$ cat config.mk
export PLATFORM = asap7
export DESIGN_NAME = sync_pulse_train_flat
export DESIGN_NICKNAME = d
export VERILOG_FILES = /design/src/rtl/sync_pulse_train_if.sv /design/src/rtl/sync_pulse_train.sv /design/src/flat_wrapper.sv
export SDC_FILE = /design/constraint.sdc
export NUM_CORES = 1
export LEC_CHECK = 0
export ABC_AREA = 1
export BUFFER_PORTS_ARGS = -buffer_cell BUFx2_ASAP7_75t_R
export CORE_ASPECT_RATIO = 0.8
export CORE_MARGIN = 1
export CORE_UTILIZATION = 33
export CORNER = TC
export CTS_BUF_LIST = BUFx4_ASAP7_75t_R
export DETAILED_ROUTE_END_ITERATION = 8
export PLACE_DENSITY_LB_ADDON = 0.2
export SYNTH_ARGS = -nofsm -noshare
export SYNTH_HDL_FRONTEND = slang
export SYNTH_SLANG_ARGS = --single-unit
$ cat constraint.sdc
# times in ps, capacitances in fF
create_clock -name pt_clk -period 290 [get_ports pt_clk]
set_input_delay 14.5 -clock pt_clk [delete_from_list [all_inputs] [get_ports pt_clk]]
set_output_delay 14.5 -clock pt_clk [all_outputs]
set_load 1 [all_outputs]
$ cat src/rtl/sync_pulse_train_if.sv
// Handshake bundle between the start-enable stage and the pulse-train generator.
// master drives the start window level; slave returns the pulse drive and train status.
interface sync_pulse_train_if;
  logic       pt_start;
  logic       pt_o;
  logic       pt_busy;
  logic       pt_done;
  logic [7:0] pt_idx;

  modport master (
    output pt_start,
    input  pt_o,
    input  pt_busy,
    input  pt_done,
    input  pt_idx
  );

  modport slave (
    input  pt_start,
    output pt_o,
    output pt_busy,
    output pt_done,
    output pt_idx
  );
endinterface

$ cat src/rtl/sync_pulse_train.sv
// Optical sync pulse train: N_PULSES pulses after DELAY_CYC per start rising edge; optional start synchronizer via SYNC_PULSE_TRAIN_START_SYNC_EN.
// Latency: first pulse at E+DELAY_CYC+1 (+2 with synchronizer); no backpressure, a low start window aborts the train on the next edge.
module sync_pulse_train #(
  parameter int CNT_W      = 32,
  parameter int DELAY_CYC  = 50,
  parameter int WIDTH_CYC  = 25,
  parameter int PERIOD_CYC = 50,
  parameter int N_PULSES   = 8
) (
  input  logic               pt_clk,
  input  logic               pt_rst,
  sync_pulse_train_if.slave  pt
);

  localparam bit PARAMS_OK =
      (CNT_W >= 2) && (CNT_W <= 32) &&
      (DELAY_CYC >= 0) && (WIDTH_CYC >= 1) && (PERIOD_CYC > WIDTH_CYC) &&
      (N_PULSES >= 1) && (N_PULSES <= 255) &&
      ((CNT_W >= 31) || ((DELAY_CYC < (1 << CNT_W)) && (PERIOD_CYC < (1 << CNT_W))));

  generate
    if (!PARAMS_OK) begin : g_param_check
      $error("sync_pulse_train: illegal parameter set");
    end
  endgenerate

  localparam logic [CNT_W-1:0] DLY_LAST = (DELAY_CYC > 0) ? CNT_W'(DELAY_CYC - 1) : '0;
  localparam logic [CNT_W-1:0] HI_LAST  = CNT_W'(WIDTH_CYC - 1);
  localparam logic [CNT_W-1:0] LO_LAST  = CNT_W'(PERIOD_CYC - WIDTH_CYC - 1);
  localparam logic [7:0]       IDX_LAST = 8'(N_PULSES - 1);

  typedef enum logic [2:0] {
    ST_IDLE  = 3'd0,
    ST_DELAY = 3'd1,
    ST_HIGH  = 3'd2,
    ST_LOW   = 3'd3,
    ST_DONE  = 3'd4
  } state_t;

  state_t           state, state_nxt;
  logic [CNT_W-1:0] cnt, cnt_nxt;
  logic [7:0]       idx, idx_nxt;
  logic             start_s;
  logic             start_prev;
  logic             active, abort, trigger;
  logic             o_q, o_nxt;
  logic             busy_q, busy_nxt;
  logic             done_q, done_nxt;

  // Synchronizer resets high so a window already open at reset release is not seen as an edge.
`ifdef SYNC_PULSE_TRAIN_START_SYNC_EN
  logic [1:0] sync_q;

  always_ff @(posedge pt_clk or posedge pt_rst) begin
    if (pt_rst) begin
      sync_q <= 2'b11;
    end else begin
      sync_q <= {sync_q[0], pt.pt_start};
    end
  end

  assign start_s = sync_q[1];
`else
  assign start_s = pt.pt_start;
`endif

  always_ff @(posedge pt_clk or posedge pt_rst) begin
    if (pt_rst) begin
      state      <= ST_IDLE;
      cnt        <= '0;
      idx        <= '0;
      start_prev <= 1'b1;
      o_q        <= 1'b0;
      busy_q     <= 1'b0;
      done_q     <= 1'b0;
    end else begin
      state      <= state_nxt;
      cnt        <= cnt_nxt;
      idx        <= idx_nxt;
      start_prev <= start_s;
      o_q        <= o_nxt;
      busy_q     <= busy_nxt;
      done_q     <= done_nxt;
    end
  end

  always_comb begin
    state_nxt = state;
    cnt_nxt   = cnt;
    idx_nxt   = idx;
    active    = (state == ST_DELAY) || (state == ST_HIGH) || (state == ST_LOW);
    abort     = active && !start_s;
    trigger   = start_s && !start_prev;
    // Outputs are registered copies of the current state, so light lags the FSM by one edge.
    o_nxt     = (state == ST_HIGH) && !abort;
    busy_nxt  = active && !abort;
    done_nxt  = (state == ST_DONE);

    case (state)
      ST_IDLE: begin
        if (trigger) begin
          cnt_nxt   = '0;
          idx_nxt   = '0;
          state_nxt = (DELAY_CYC == 0) ? ST_HIGH : ST_DELAY;
        end
      end
      ST_DELAY: begin
        if (cnt == DLY_LAST) begin
          cnt_nxt   = '0;
          state_nxt = ST_HIGH;
        end else begin
          cnt_nxt = cnt + 1'b1;
        end
      end
      ST_HIGH: begin
        if (cnt == HI_LAST) begin
          cnt_nxt   = '0;
          state_nxt = (idx == IDX_LAST) ? ST_DONE : ST_LOW;
        end else begin
          cnt_nxt = cnt + 1'b1;
        end
      end
      ST_LOW: begin
        if (cnt == LO_LAST) begin
          cnt_nxt   = '0;
          idx_nxt   = idx + 8'd1;
          state_nxt = ST_HIGH;
        end else begin
          cnt_nxt = cnt + 1'b1;
        end
      end
      ST_DONE: begin
        state_nxt = ST_IDLE;
      end
      default: begin
        state_nxt = ST_IDLE;
      end
    endcase

    // Abort takes precedence over every transition, including the final pulse ending.
    if (abort) begin
      state_nxt = ST_IDLE;
      cnt_nxt   = '0;
      idx_nxt   = idx;
    end
  end

  assign pt.pt_o    = o_q;
  assign pt.pt_busy = busy_q;
  assign pt.pt_done = done_q;
  assign pt.pt_idx  = idx;

endmodule

$ cat src/flat_wrapper.sv
// flat-port wrapper written by rule: the top's interface ports become plain ports
module sync_pulse_train_flat 
#(
  parameter int CNT_W      = 32,
  parameter int DELAY_CYC  = 50,
  parameter int WIDTH_CYC  = 25,
  parameter int PERIOD_CYC = 50,
  parameter int N_PULSES   = 8
)
  (pt_clk, pt_rst, pt_pt_start, pt_pt_o, pt_pt_busy, pt_pt_done, pt_pt_idx);
  sync_pulse_train_if pt_i ();
  input  logic pt_clk;
  input  logic pt_rst;
  input wire logic [$bits(pt_i.pt_start)-1:0] pt_pt_start;
  output wire logic [$bits(pt_i.pt_o)-1:0] pt_pt_o;
  output wire logic [$bits(pt_i.pt_busy)-1:0] pt_pt_busy;
  output wire logic [$bits(pt_i.pt_done)-1:0] pt_pt_done;
  output wire logic [$bits(pt_i.pt_idx)-1:0] pt_pt_idx;
  assign pt_i.pt_start = pt_pt_start;
  assign pt_pt_o = pt_i.pt_o;
  assign pt_pt_busy = pt_i.pt_busy;
  assign pt_pt_done = pt_i.pt_done;
  assign pt_pt_idx = pt_i.pt_idx;
  sync_pulse_train #(.CNT_W(CNT_W), .DELAY_CYC(DELAY_CYC), .WIDTH_CYC(WIDTH_CYC), .PERIOD_CYC(PERIOD_CYC), .N_PULSES(N_PULSES)) u_core (.pt_clk(pt_clk), .pt_rst(pt_rst), .pt(pt_i));
endmodule
# Yosys cells after proc, flatten, opt, wreduce, memory -nomap -nowiden
# Index checks and enable logic that the tools add are counted.
[word_totals]
ff_bits = 47
inputBits = 3
output_inout_bits = 11
elab_cells = 54
[op_classes]
addsub = 2
eq_ne = 13
muxes = 15
n_bitwise = 1
reduce_logical = 16
[ops]
columns = ["op", "count"]
rows = [
  ["$mux 32", 4],
  ["$pmux 32 s3", 1],
  ["$add 32x1->32 const B", 1],
  ["$eq 32x5->1 const B", 1],
  ["$eq 32x6->1 const B", 1],
  ["$mux 3", 6],
  ["$mux 8", 2],
  ["$pmux 8 s2", 1],
  ["$pmux 3 s4", 1],
  ["$ne 3x2->1 const B", 3],
  ["$add 8x1->8 const B", 1],
  ["$eq 8x3->1 const B", 1],
  ["$reduce_and 4->1", 2],
  ["$eq 3x2->1 const B", 2],
  ["$logic_and 1x1->1", 4],
  ["$reduce_bool 4->1", 1],
  ["$eq 3x1->1 const B", 1],
  ["$eq 3x3->1 const B", 1],
  ["$logic_not 1->1", 3],
  ["$logic_not 3->1", 1],
  ["$ne 3x1->1 const B", 1],
  ["$logic_or 1x1->1", 2],
  ["$ne 2x1->1 const B", 1],
  ["$ne 2x2->1 const B", 1],
  ["other kinds (4)", 4],
]

# Logic depth before layout (Yosys ltp)
# Gate-level depths: netlist (run 1).
[depth]
word_depth = 6
depth_mapped = 12
depth_no_buf = 10

# Least setup slack after synthesis (run 1)
# Ideal clock, no wire load.
[synth_path]
path_kind = "reg-to-reg"
from = "reg u_core.cnt[12]"
to = "reg u_core.cnt[13]"
setup_ps = 18.8
arrival_ps = 279.4
required_ps = 271.2
path_slack_ps = -8.2
stages_incl_launch_ff = 10
path_buffers = 1
synth_period_minus_slack_ps = 298.2
path_cell_list = "DFFASRHQNx1 NAND2x1 NOR2x1 NAND2x1 NOR2x1 AOI21x1 NOR2x1 OAI21x1 BUFx3 OA21x2"
[synth_between]
elab_chain_cells = 4
elab_cells_between_ends = 7
classes_between = "add/sub (1); eq/ne (2); mux (4)"
[synth_lines]
columns = ["item", "line_no", "rtl"]
rows = [
  ["from (decl)", "sync_pulse_train.sv:41", "logic [CNT_W-1:0] cnt, cnt_nxt;"],
  ["from (signal assigned)", "sync_pulse_train.sv:78", "cnt <= cnt_nxt;"],
  ["$add 32x1->32, or another cell as far along", "sync_pulse_train.sv:112, sync_pulse_train.sv:120, sync_pulse_train.sv:129", ""],
  ["$mux 32 (on tied branches)", "sync_pulse_train.sv:108, sync_pulse_train.sv:116, sync_pulse_train.sv:124", ""],
  ["$pmux 32 s3 *", "sync_pulse_train.sv:99", "case (state)"],
  ["$mux 32 *", "sync_pulse_train.sv:141", "if (abort) begin"],
]
# Mark *: on every way between the ends. The rest lies on a longest branch, timed or not.
# A chain may end at the register's enable or synchronous reset.

# Worst setup path after layout (run 1)
[layout_path]
from = "reg u_core.cnt[1]"
to = "reg u_core.cnt[25]"
# The elaborated chain is that of the path after synthesis.

==> flow_metrics.env, run 1 <==
export IMPL_cts_buffers=5
export IMPL_startpoint_type="flip-flop"
export IMPL_clkSlewWorstSetupHoldPaths_ps=33
export IMPL_yosysWarningCount=1
export IMPL_yosysSeqAreaShare_pct=35.5
export IMPL_fmax_ghz=3.43
export IMPL_wirelength_microns=940
export IMPL_maxCapViolCount=0
export IMPL_critPathMostFrequentCell="NOR2x1"
export IMPL_syn_area_per_cell_sq_um=0.132
export IMPL_synth_area_sq_um=50.2
export IMPL_crit_type="flip-flop to flip-flop"
export IMPL_drt_pass1_iterations=3
export IMPL_pwr_share_clk_pct=17.0
export IMPL_coreArea_sq_um=148
export IMPL_min_period_over_period_pct=100
export IMPL_slowest_delay_ps=79
export IMPL_cp_data_arrival_time_ps=338
export IMPL_drive_gt1_share_pct=37.9
export IMPL_cts_sinks=47
export IMPL_ys_types=30
export IMPL_crit_fanout=6
export IMPL_pwr_share_seq_pct=22.7
export IMPL_die_width_microns=15.8
export IMPL_rsz0062_at_grt="true"
export IMPL_crit_path_cell_trace="NAND2x1 > NOR2x1 > NAND2x1 > NOR2x1 > AOI21x1 > NOR2x1 > OAI21x1 > BUFx3 > BUFx6f > NAND2x2 > NOR2x2"
export IMPL_via_per_inst=5.66
export IMPL_ir_worst_vdd_uv=3740
export IMPL_hold_violations=0
export IMPL_setup_viol=4
export IMPL_tns_ps=-2.79
export IMPL_nFillCells=803
export IMPL_period_minus_slack_ps=291
export IMPL_p_int_uw=350
export IMPL_grt_max_degree=33
export IMPL_pwr_share_comb_pct=60.2
export IMPL_place_area_sq_um=59.7
export IMPL_register_area_sq_um=17.8
export IMPL_htreeDepth=2
export IMPL_final_area_sq_um=64.4
export IMPL_clk_latency_ps=62
export IMPL_place_hpwl_microns=688
export IMPL_required_ps=337
export IMPL_fp_dieArea_sq_um=206
export IMPL_p_per_area_nw_per_um2=10100
export IMPL_switchingPower_uw=302
export IMPL_nNetsFinal=533
export IMPL_multi_input_area_sq_um=29.8
export IMPL_fin_skew_ps=6.11
export IMPL_endpoint_kind="flip-flop"
export IMPL_cts_tree="done"
export IMPL_io_pins=14
export IMPL_via_count=3457
export IMPL_place_congestion=0.558
export IMPL_grt_first_pass_wirelength_microns=1530
export IMPL_tightest_slew_ps=109
export IMPL_path_buf_inv=2
export IMPL_max_slew_margin_pct=66.0
export IMPL_die_y_microns=13.0
export IMPL_critical_path_slowest_cell="DFFASRHQNx1"
export IMPL_violations="setup timing"
export IMPL_gr_total_overflow=0
export IMPL_min_path_type="primary input to flip-flop"
export IMPL_wl_per_cell_microns=1.54
export IMPL_cts_buffer_depth=2
export IMPL_outcome="finished with violations"
export IMPL_areaGrowthSynthToFinish_pct=28.3
export IMPL_initial_core_util_pct=33.9
export IMPL_p_sw_share_pct=46.3
export IMPL_drt_first_iter_violations=31
export IMPL_ant_nets=0
export IMPL_setup_ws_ps=-1.34
export IMPL_ys_seq_elements=47
export IMPL_numPortBuffers=13
export IMPL_std_cell_rows=40
export IMPL_critPathTopFamily="simple AND/OR/NAND/NOR gates"
export IMPL_grt_pass1_vias=3233
export IMPL_antenna_diode_count=0
export IMPL_netlist_instances=381
export IMPL_grt_usage_pct=5.86
export IMPL_cts_root_buf="BUFx4"
export IMPL_p_leak_nw=57.6
export IMPL_maxSlewViolCount=0
export IMPL_final_util_pct=43.5
export IMPL_drc_errors=0
[layout make-up]
cell class | instances | area share [%]
clock inverter | 3 | 0.453
tie | 47 | 3.19
timing repair buffer | 101 | 14.2
tap | 80 | 3.62
timing repair inverter | 1 | 0.0906
sequential | 47 | 27.7
inverter | 50 | 3.74
multi-input combinational | 277 | 46.3
clock buffer | 5 | 0.793
[Yosys cell counts]
cell type / instances / area, sq um
NAND2x1: 70 / 6.12
NOR2x1: 60 / 5.25
DFFASRHQNx1: 47 / 17.8
INVx1: 41 / 1.79
XOR2x2: 22 / 3.53
AND2x2: 19 / 1.66
OAI21x1: 17 / 1.98
AND3x1: 15 / 1.31
NAND3x1: 12 / 1.92
AOI21x1: 10 / 1.17
AO21x1: 9 / 0.787
AND2x4: 7 / 1.02
AND4x1: 7 / 0.714
INVx2: 6 / 0.350
NOR2x2: 6 / 0.875
OA21x2: 6 / 0.612
OR3x1: 4 / 0.350
BUFx6f: 3 / 0.437
INVx3: 3 / 0.219
NAND2x2: 3 / 0.437
XNOR2x2: 3 / 0.481
NOR3x1: 2 / 0.321
OR2x2: 2 / 0.175
BUFx12f: 1 / 0.262
BUFx2: 1 / 0.0729
BUFx3: 1 / 0.0875
OR2x6: 1 / 0.175
OR4x1: 1 / 0.102
OR5x1: 1 / 0.117
TIEHIx1: 1 / 0.0437
[final timing paths]
check | from | endpoint | slack (ps) | cells past startpoint
setup / recovery | u_core.cnt[1]$_DFFE_PP0P_ | u_core.cnt[25]$_DFFE_PP0P_ | -1 | 11
hold / removal | pt_pt_start | u_core.start_prev$_DFF_PP1_ | 6 | 4
setup reg to reg | u_core.cnt[1]$_DFFE_PP0P_ | u_core.cnt[25]$_DFFE_PP0P_ | -1 | 11
hold reg to reg | u_core.state[2]$_DFFE_PP0P_ | u_core.pt.pt_done$_DFF_PP0_ | 73 | 2
max in group asynchronous | pt_rst | u_core.cnt[30]$_DFFE_PP0P_ | 195 | 7
min in group asynchronous | pt_rst | u_core.start_prev$_DFF_PP1_ | 13 | 6
[cell usage in the layout, fill, tap and decap left out, drive strengths merged]
master,netlist,routed
INV,50,54
NAND2,73,73
OR5,1,1
OR2,3,3
AOI21,10,10
OR3,4,4
NOR3,2,2
AND2,26,26
OA21,6,6
AND3,15,15
XNOR2,3,3
OR4,1,1
NAND3,12,12
XOR2,22,22
DFFASRHQN,47,47
OAI21,17,17
AO21,9,9
AND4,7,7
NOR2,66,66
BUF,6,106
TIEHI,1,47
[layer usage]
| layer | up-vias | share of wire [%] | routed length [microns] | global-route usage [%] |
|---|---|---|---|---|
| M1 | 1429 | - | - | - |
| M2 | 1922 | 47 | 445 | 14.8 |
| M3 | 93 | 46 | 430 | 10.9 |
| M4 | 13 | 5.4 | 51 | 1.65 |
| M5 | 0 | 1.3 | 12 | 1.33 |
| M6 | 0 | 0 | 0 | 0 |
| M7 | - | 0 | 0 | 0 |
[flip-flops by register name, summed over array words and instances, names as in the netlist]
name               cells
u_core.start_prev      1
u_core.cnt            32
u_core.pt.pt_busy      1
u_core.pt.pt_o         1
u_core.pt.pt_idx       8
u_core.pt.pt_done      1
u_core.state           3
[worst reg2reg max path, stage delays in order, from the launching register on]
cell         delay (ps)
DFFASRHQNx1          79
NAND2x1              25
NOR2x1               14
NAND2x1              14
NOR2x1               18
AOI21x1              19
NOR2x1               16
OAI21x1              19
BUFx3                27
BUFx6f               25
NAND2x2              13
NOR2x2                9
[logic make-up after synthesis]
group,count (synthesis),synth area share [%]
compound gates,42,9.06
xor+xnor,25,7.99
buf+inv,56,6.42
flops,47,35.5
other cells,1,0.0871
simple gates,210,41.0
[power groups by stage]
stage	clock network (mW)	registers [mW]	logic (mW)
5_1_grt	0.120	0.149	0.410
4_1_cts	0.114	0.148	0.342
2_1_floorplan	0	0.156	0.263
6_report	0.111	0.148	0.392
3_3_place_gp	0	0.153	0.319
3_5_place_dp	0	0.153	0.320
[repair_timing]
item / 4_1_cts / 5_1_grt
setup endpoints to repair: 17 / 40
gates cloned: 1 / 2
setup buffers: 8 / 14
pin swaps: 15 / 18
hold endpoints to repair: 19 / 0
resized for setup: 9 / 17
hold buffers: 8 / 0
[stage by stage]
| stage | instances | hold WS, ps | power, mW | worst slack (ps) |
|---|---|---|---|---|
| 3_5_place_dp | 570 | 26.0 | 0.472 | 0.564 |
| 5_1_grt | 611 | 0.726 | 0.680 | -14.3 |
| 3_3_place_gp | 570 | 25.7 | 0.472 | 1.40 |
| 4_1_cts | 595 | 4.56 | 0.604 | -6.92 |
| 2_1_floorplan | 427 | 4.12 | 0.420 | -5.12 |
| 6_report | 611 | 5.96 | 0.651 | -1.34 |
Note: power is estimated with default switching activity, not from simulation.
==> inputs of run 2 (changes only) <==
Settings changed: REMOVE_ABC_BUFFERS from default to 1.
==> run 2 against run 1 <==
Effect of this change: the run still ends with setup timing unresolved; cell count fell by 0.49%; non-clock buffer count fell by 2; combinational power increased by 2%; clock power down 9%; register-to-register slack barely moved; routed wire length decreased by 0.85%; sequential share of layout area decreased by 0.19 points; sequential power hardly changed.
==> flow_metrics.env, run 2 (synthesis results as in run 1) <==
export IMPL_via_count=3483
export IMPL_min_path_type="primary input to asynchronous set/reset pin"
export IMPL_via_per_inst=5.73
export IMPL_clkSlewWorstSetupHoldPaths_ps=29
export IMPL_cts_sinks=47
export IMPL_switchingPower_uw=301
export IMPL_endpoint_kind="flip-flop"
export IMPL_place_area_sq_um=60.4
export IMPL_largest_register="u_core.cnt"
export IMPL_grt_first_pass_wirelength_microns=1530
export IMPL_drt_first_iter_violations=25
export IMPL_final_area_sq_um=64.8
export IMPL_pwr_share_seq_pct=23.0
export IMPL_ir_worst_vdd_uv=3350
export IMPL_fp_dieArea_sq_um=206
export IMPL_tightest_slew_ps=94.1
export IMPL_die_y_microns=13.0
export IMPL_coreArea_sq_um=148
export IMPL_startpoint_type="flip-flop"
export IMPL_numPortBuffers=13
export IMPL_p_leak_nw=58.2
export IMPL_antenna_diode_count=0
export IMPL_hold_violations=0
export IMPL_required_ps=334
export IMPL_grt_usage_pct=5.82
export IMPL_violations="setup timing"
export IMPL_p_sw_share_pct=46.3
export IMPL_tns_ps=-4.44
export IMPL_fin_skew_ps=4.39
export IMPL_min_period_over_period_pct=101
export IMPL_maxCapViolCount=0
export IMPL_cp_data_arrival_time_ps=336
export IMPL_std_cell_rows=40
export IMPL_cts_root_buf="BUFx4"
export IMPL_wl_per_cell_microns=1.53
export IMPL_fmax_ghz=3.42
export IMPL_p_int_uw=349
export IMPL_max_slew_margin_pct=70.6
export IMPL_place_hpwl_microns=697
export IMPL_timing_hold_ws_ps=3.92
export IMPL_final_common_cell="BUFx3"
export IMPL_dpl_worst_slack_ps=-6.31
export IMPL_mostFrequentLayoutCells="70 x BUFx3, 59 x NAND2x1, 58 x NOR2x1, 47 x DFFASRHQNx1, 47 x TIEHIx1"
export IMPL_maxSlewViolCount=0
export IMPL_outcome="finished with violations"
export IMPL_die_width_microns=15.8
export IMPL_largest_reg_flops=32
export IMPL_final_util_pct=43.8
export IMPL_drc_errors=0
export IMPL_crit_fanout=8
export IMPL_nNetsFinal=531
export IMPL_grt_max_degree=29
export IMPL_crit_type="flip-flop to flip-flop"
export IMPL_cts_buffers=5
export IMPL_clk_latency_ps=60
export IMPL_setup_ws_ps=-2.32
export IMPL_areaGrowthSynthToFinish_pct=29.1
export IMPL_period_minus_slack_ps=292
export IMPL_drt_pass1_iterations=2
export IMPL_ant_nets=0
export IMPL_setup_viol=4
export IMPL_place_congestion=0.550
export IMPL_r2r_slack_ps=-2
export IMPL_pwr_share_comb_pct=61.5
export IMPL_cts_tree="done"
export IMPL_gr_total_overflow=0
export IMPL_wirelength_microns=932
export IMPL_cts_buffer_depth=2
export IMPL_rsz0062_at_grt="true"
export IMPL_reg2reg_depth=11
export IMPL_pwr_share_clk_pct=15.5
export IMPL_htreeDepth=2
export IMPL_drive_gt1_share_pct=38.1
export IMPL_p_per_area_nw_per_um2=10000
export IMPL_io_pins=14
export IMPL_grt_pass1_vias=3214
export IMPL_initial_core_util_pct=33.9
## run 2: changes by cell type in the layout (fill, tap and decap cells not counted), moves of 2 or more
cell and change:
NAND2x1 -6, NAND2x2 +6, AND2x2 -4, AND2x4 +4
BUFx2 -3, INVx1 +2, INVx2 -2
## run 2: power groups by stage
stage	clock network (mW)	registers [mW]	logic [mW]
after global placement	0	0.155	0.336
final	0.101	0.150	0.400
after global routing	0.111	0.151	0.419
after floorplan	0	0.157	0.238
after detailed placement	0	0.155	0.337
after CTS	0.104	0.150	0.375
## run 2: worst paths after layout
kind,startpoint,to
max,u_core.cnt[5]$_DFFE_PP0P_,u_core.cnt[13]$_DFFE_PP0P_
min,pt_rst,u_core.state[2]$_DFFE_PP0P_
max reg2reg,u_core.cnt[5]$_DFFE_PP0P_,u_core.cnt[13]$_DFFE_PP0P_
min reg2reg,u_core.state[2]$_DFFE_PP0P_,u_core.pt.pt_done$_DFF_PP0_
max in group asynchronous,pt_rst,u_core.cnt[29]$_DFFE_PP0P_
min in group pt_clk,pt_pt_start,u_core.start_prev$_DFF_PP1_
## run 2: per-layer routing
metal	vias up	share of wire [%]	routed length (microns)	track usage (%)
M7	-	0	0	0
M6	0	0	0	0
M5	0	1.4	13	1.25
M4	13	5.3	49	1.57
M3	100	45	421	10.6
M2	1947	48	447	15.1
M1	1423	-	-	-
## run 2: critical path: stages (launching register included)
cell	delay (ps)
DFFASRHQNx1	71
INVx1	20
NAND2x1	20
NOR2x1	15
NAND2x1	14
NOR2x1	13
AOI21x1	18
NOR2x1	15
OAI21x1	16
BUFx6f	24
BUFx6f	22
OA21x2	24
## run 2: timing repair
action,in CTS,in global routing
gates resized for setup,9,21
endpoints found under the setup margin,27,42
pin swaps,26,20
hold buffers,5,0
endpoints found under the hold margin,23,0
setup buffers,7,11
gates cloned,2,1
## run 2: layout make-up
| class | count | area [sq um] |
|---|---|---|
| Fill cell | 793 | 83.3 |
| Multi-Input combinational cell | 277 | 30.5 |
| Sequential cell | 47 | 17.8 |
| Timing Repair Buffer | 99 | 9.01 |
| Inverter | 50 | 2.39 |
| Tap cell | 80 | 2.33 |
| Tie cell | 47 | 2.06 |
| Clock buffer | 5 | 0.510 |
| Clock inverter | 2 | 0.160 |
| Timing Repair inverter | 1 | 0.0583 |
## run 2: per-stage QoR
step                total power, mW  cells
floorplan                     0.394    421
finish                        0.651    608
CTS                           0.629    597
global placement              0.490    576
global route                  0.681    608
detailed placement            0.491    576
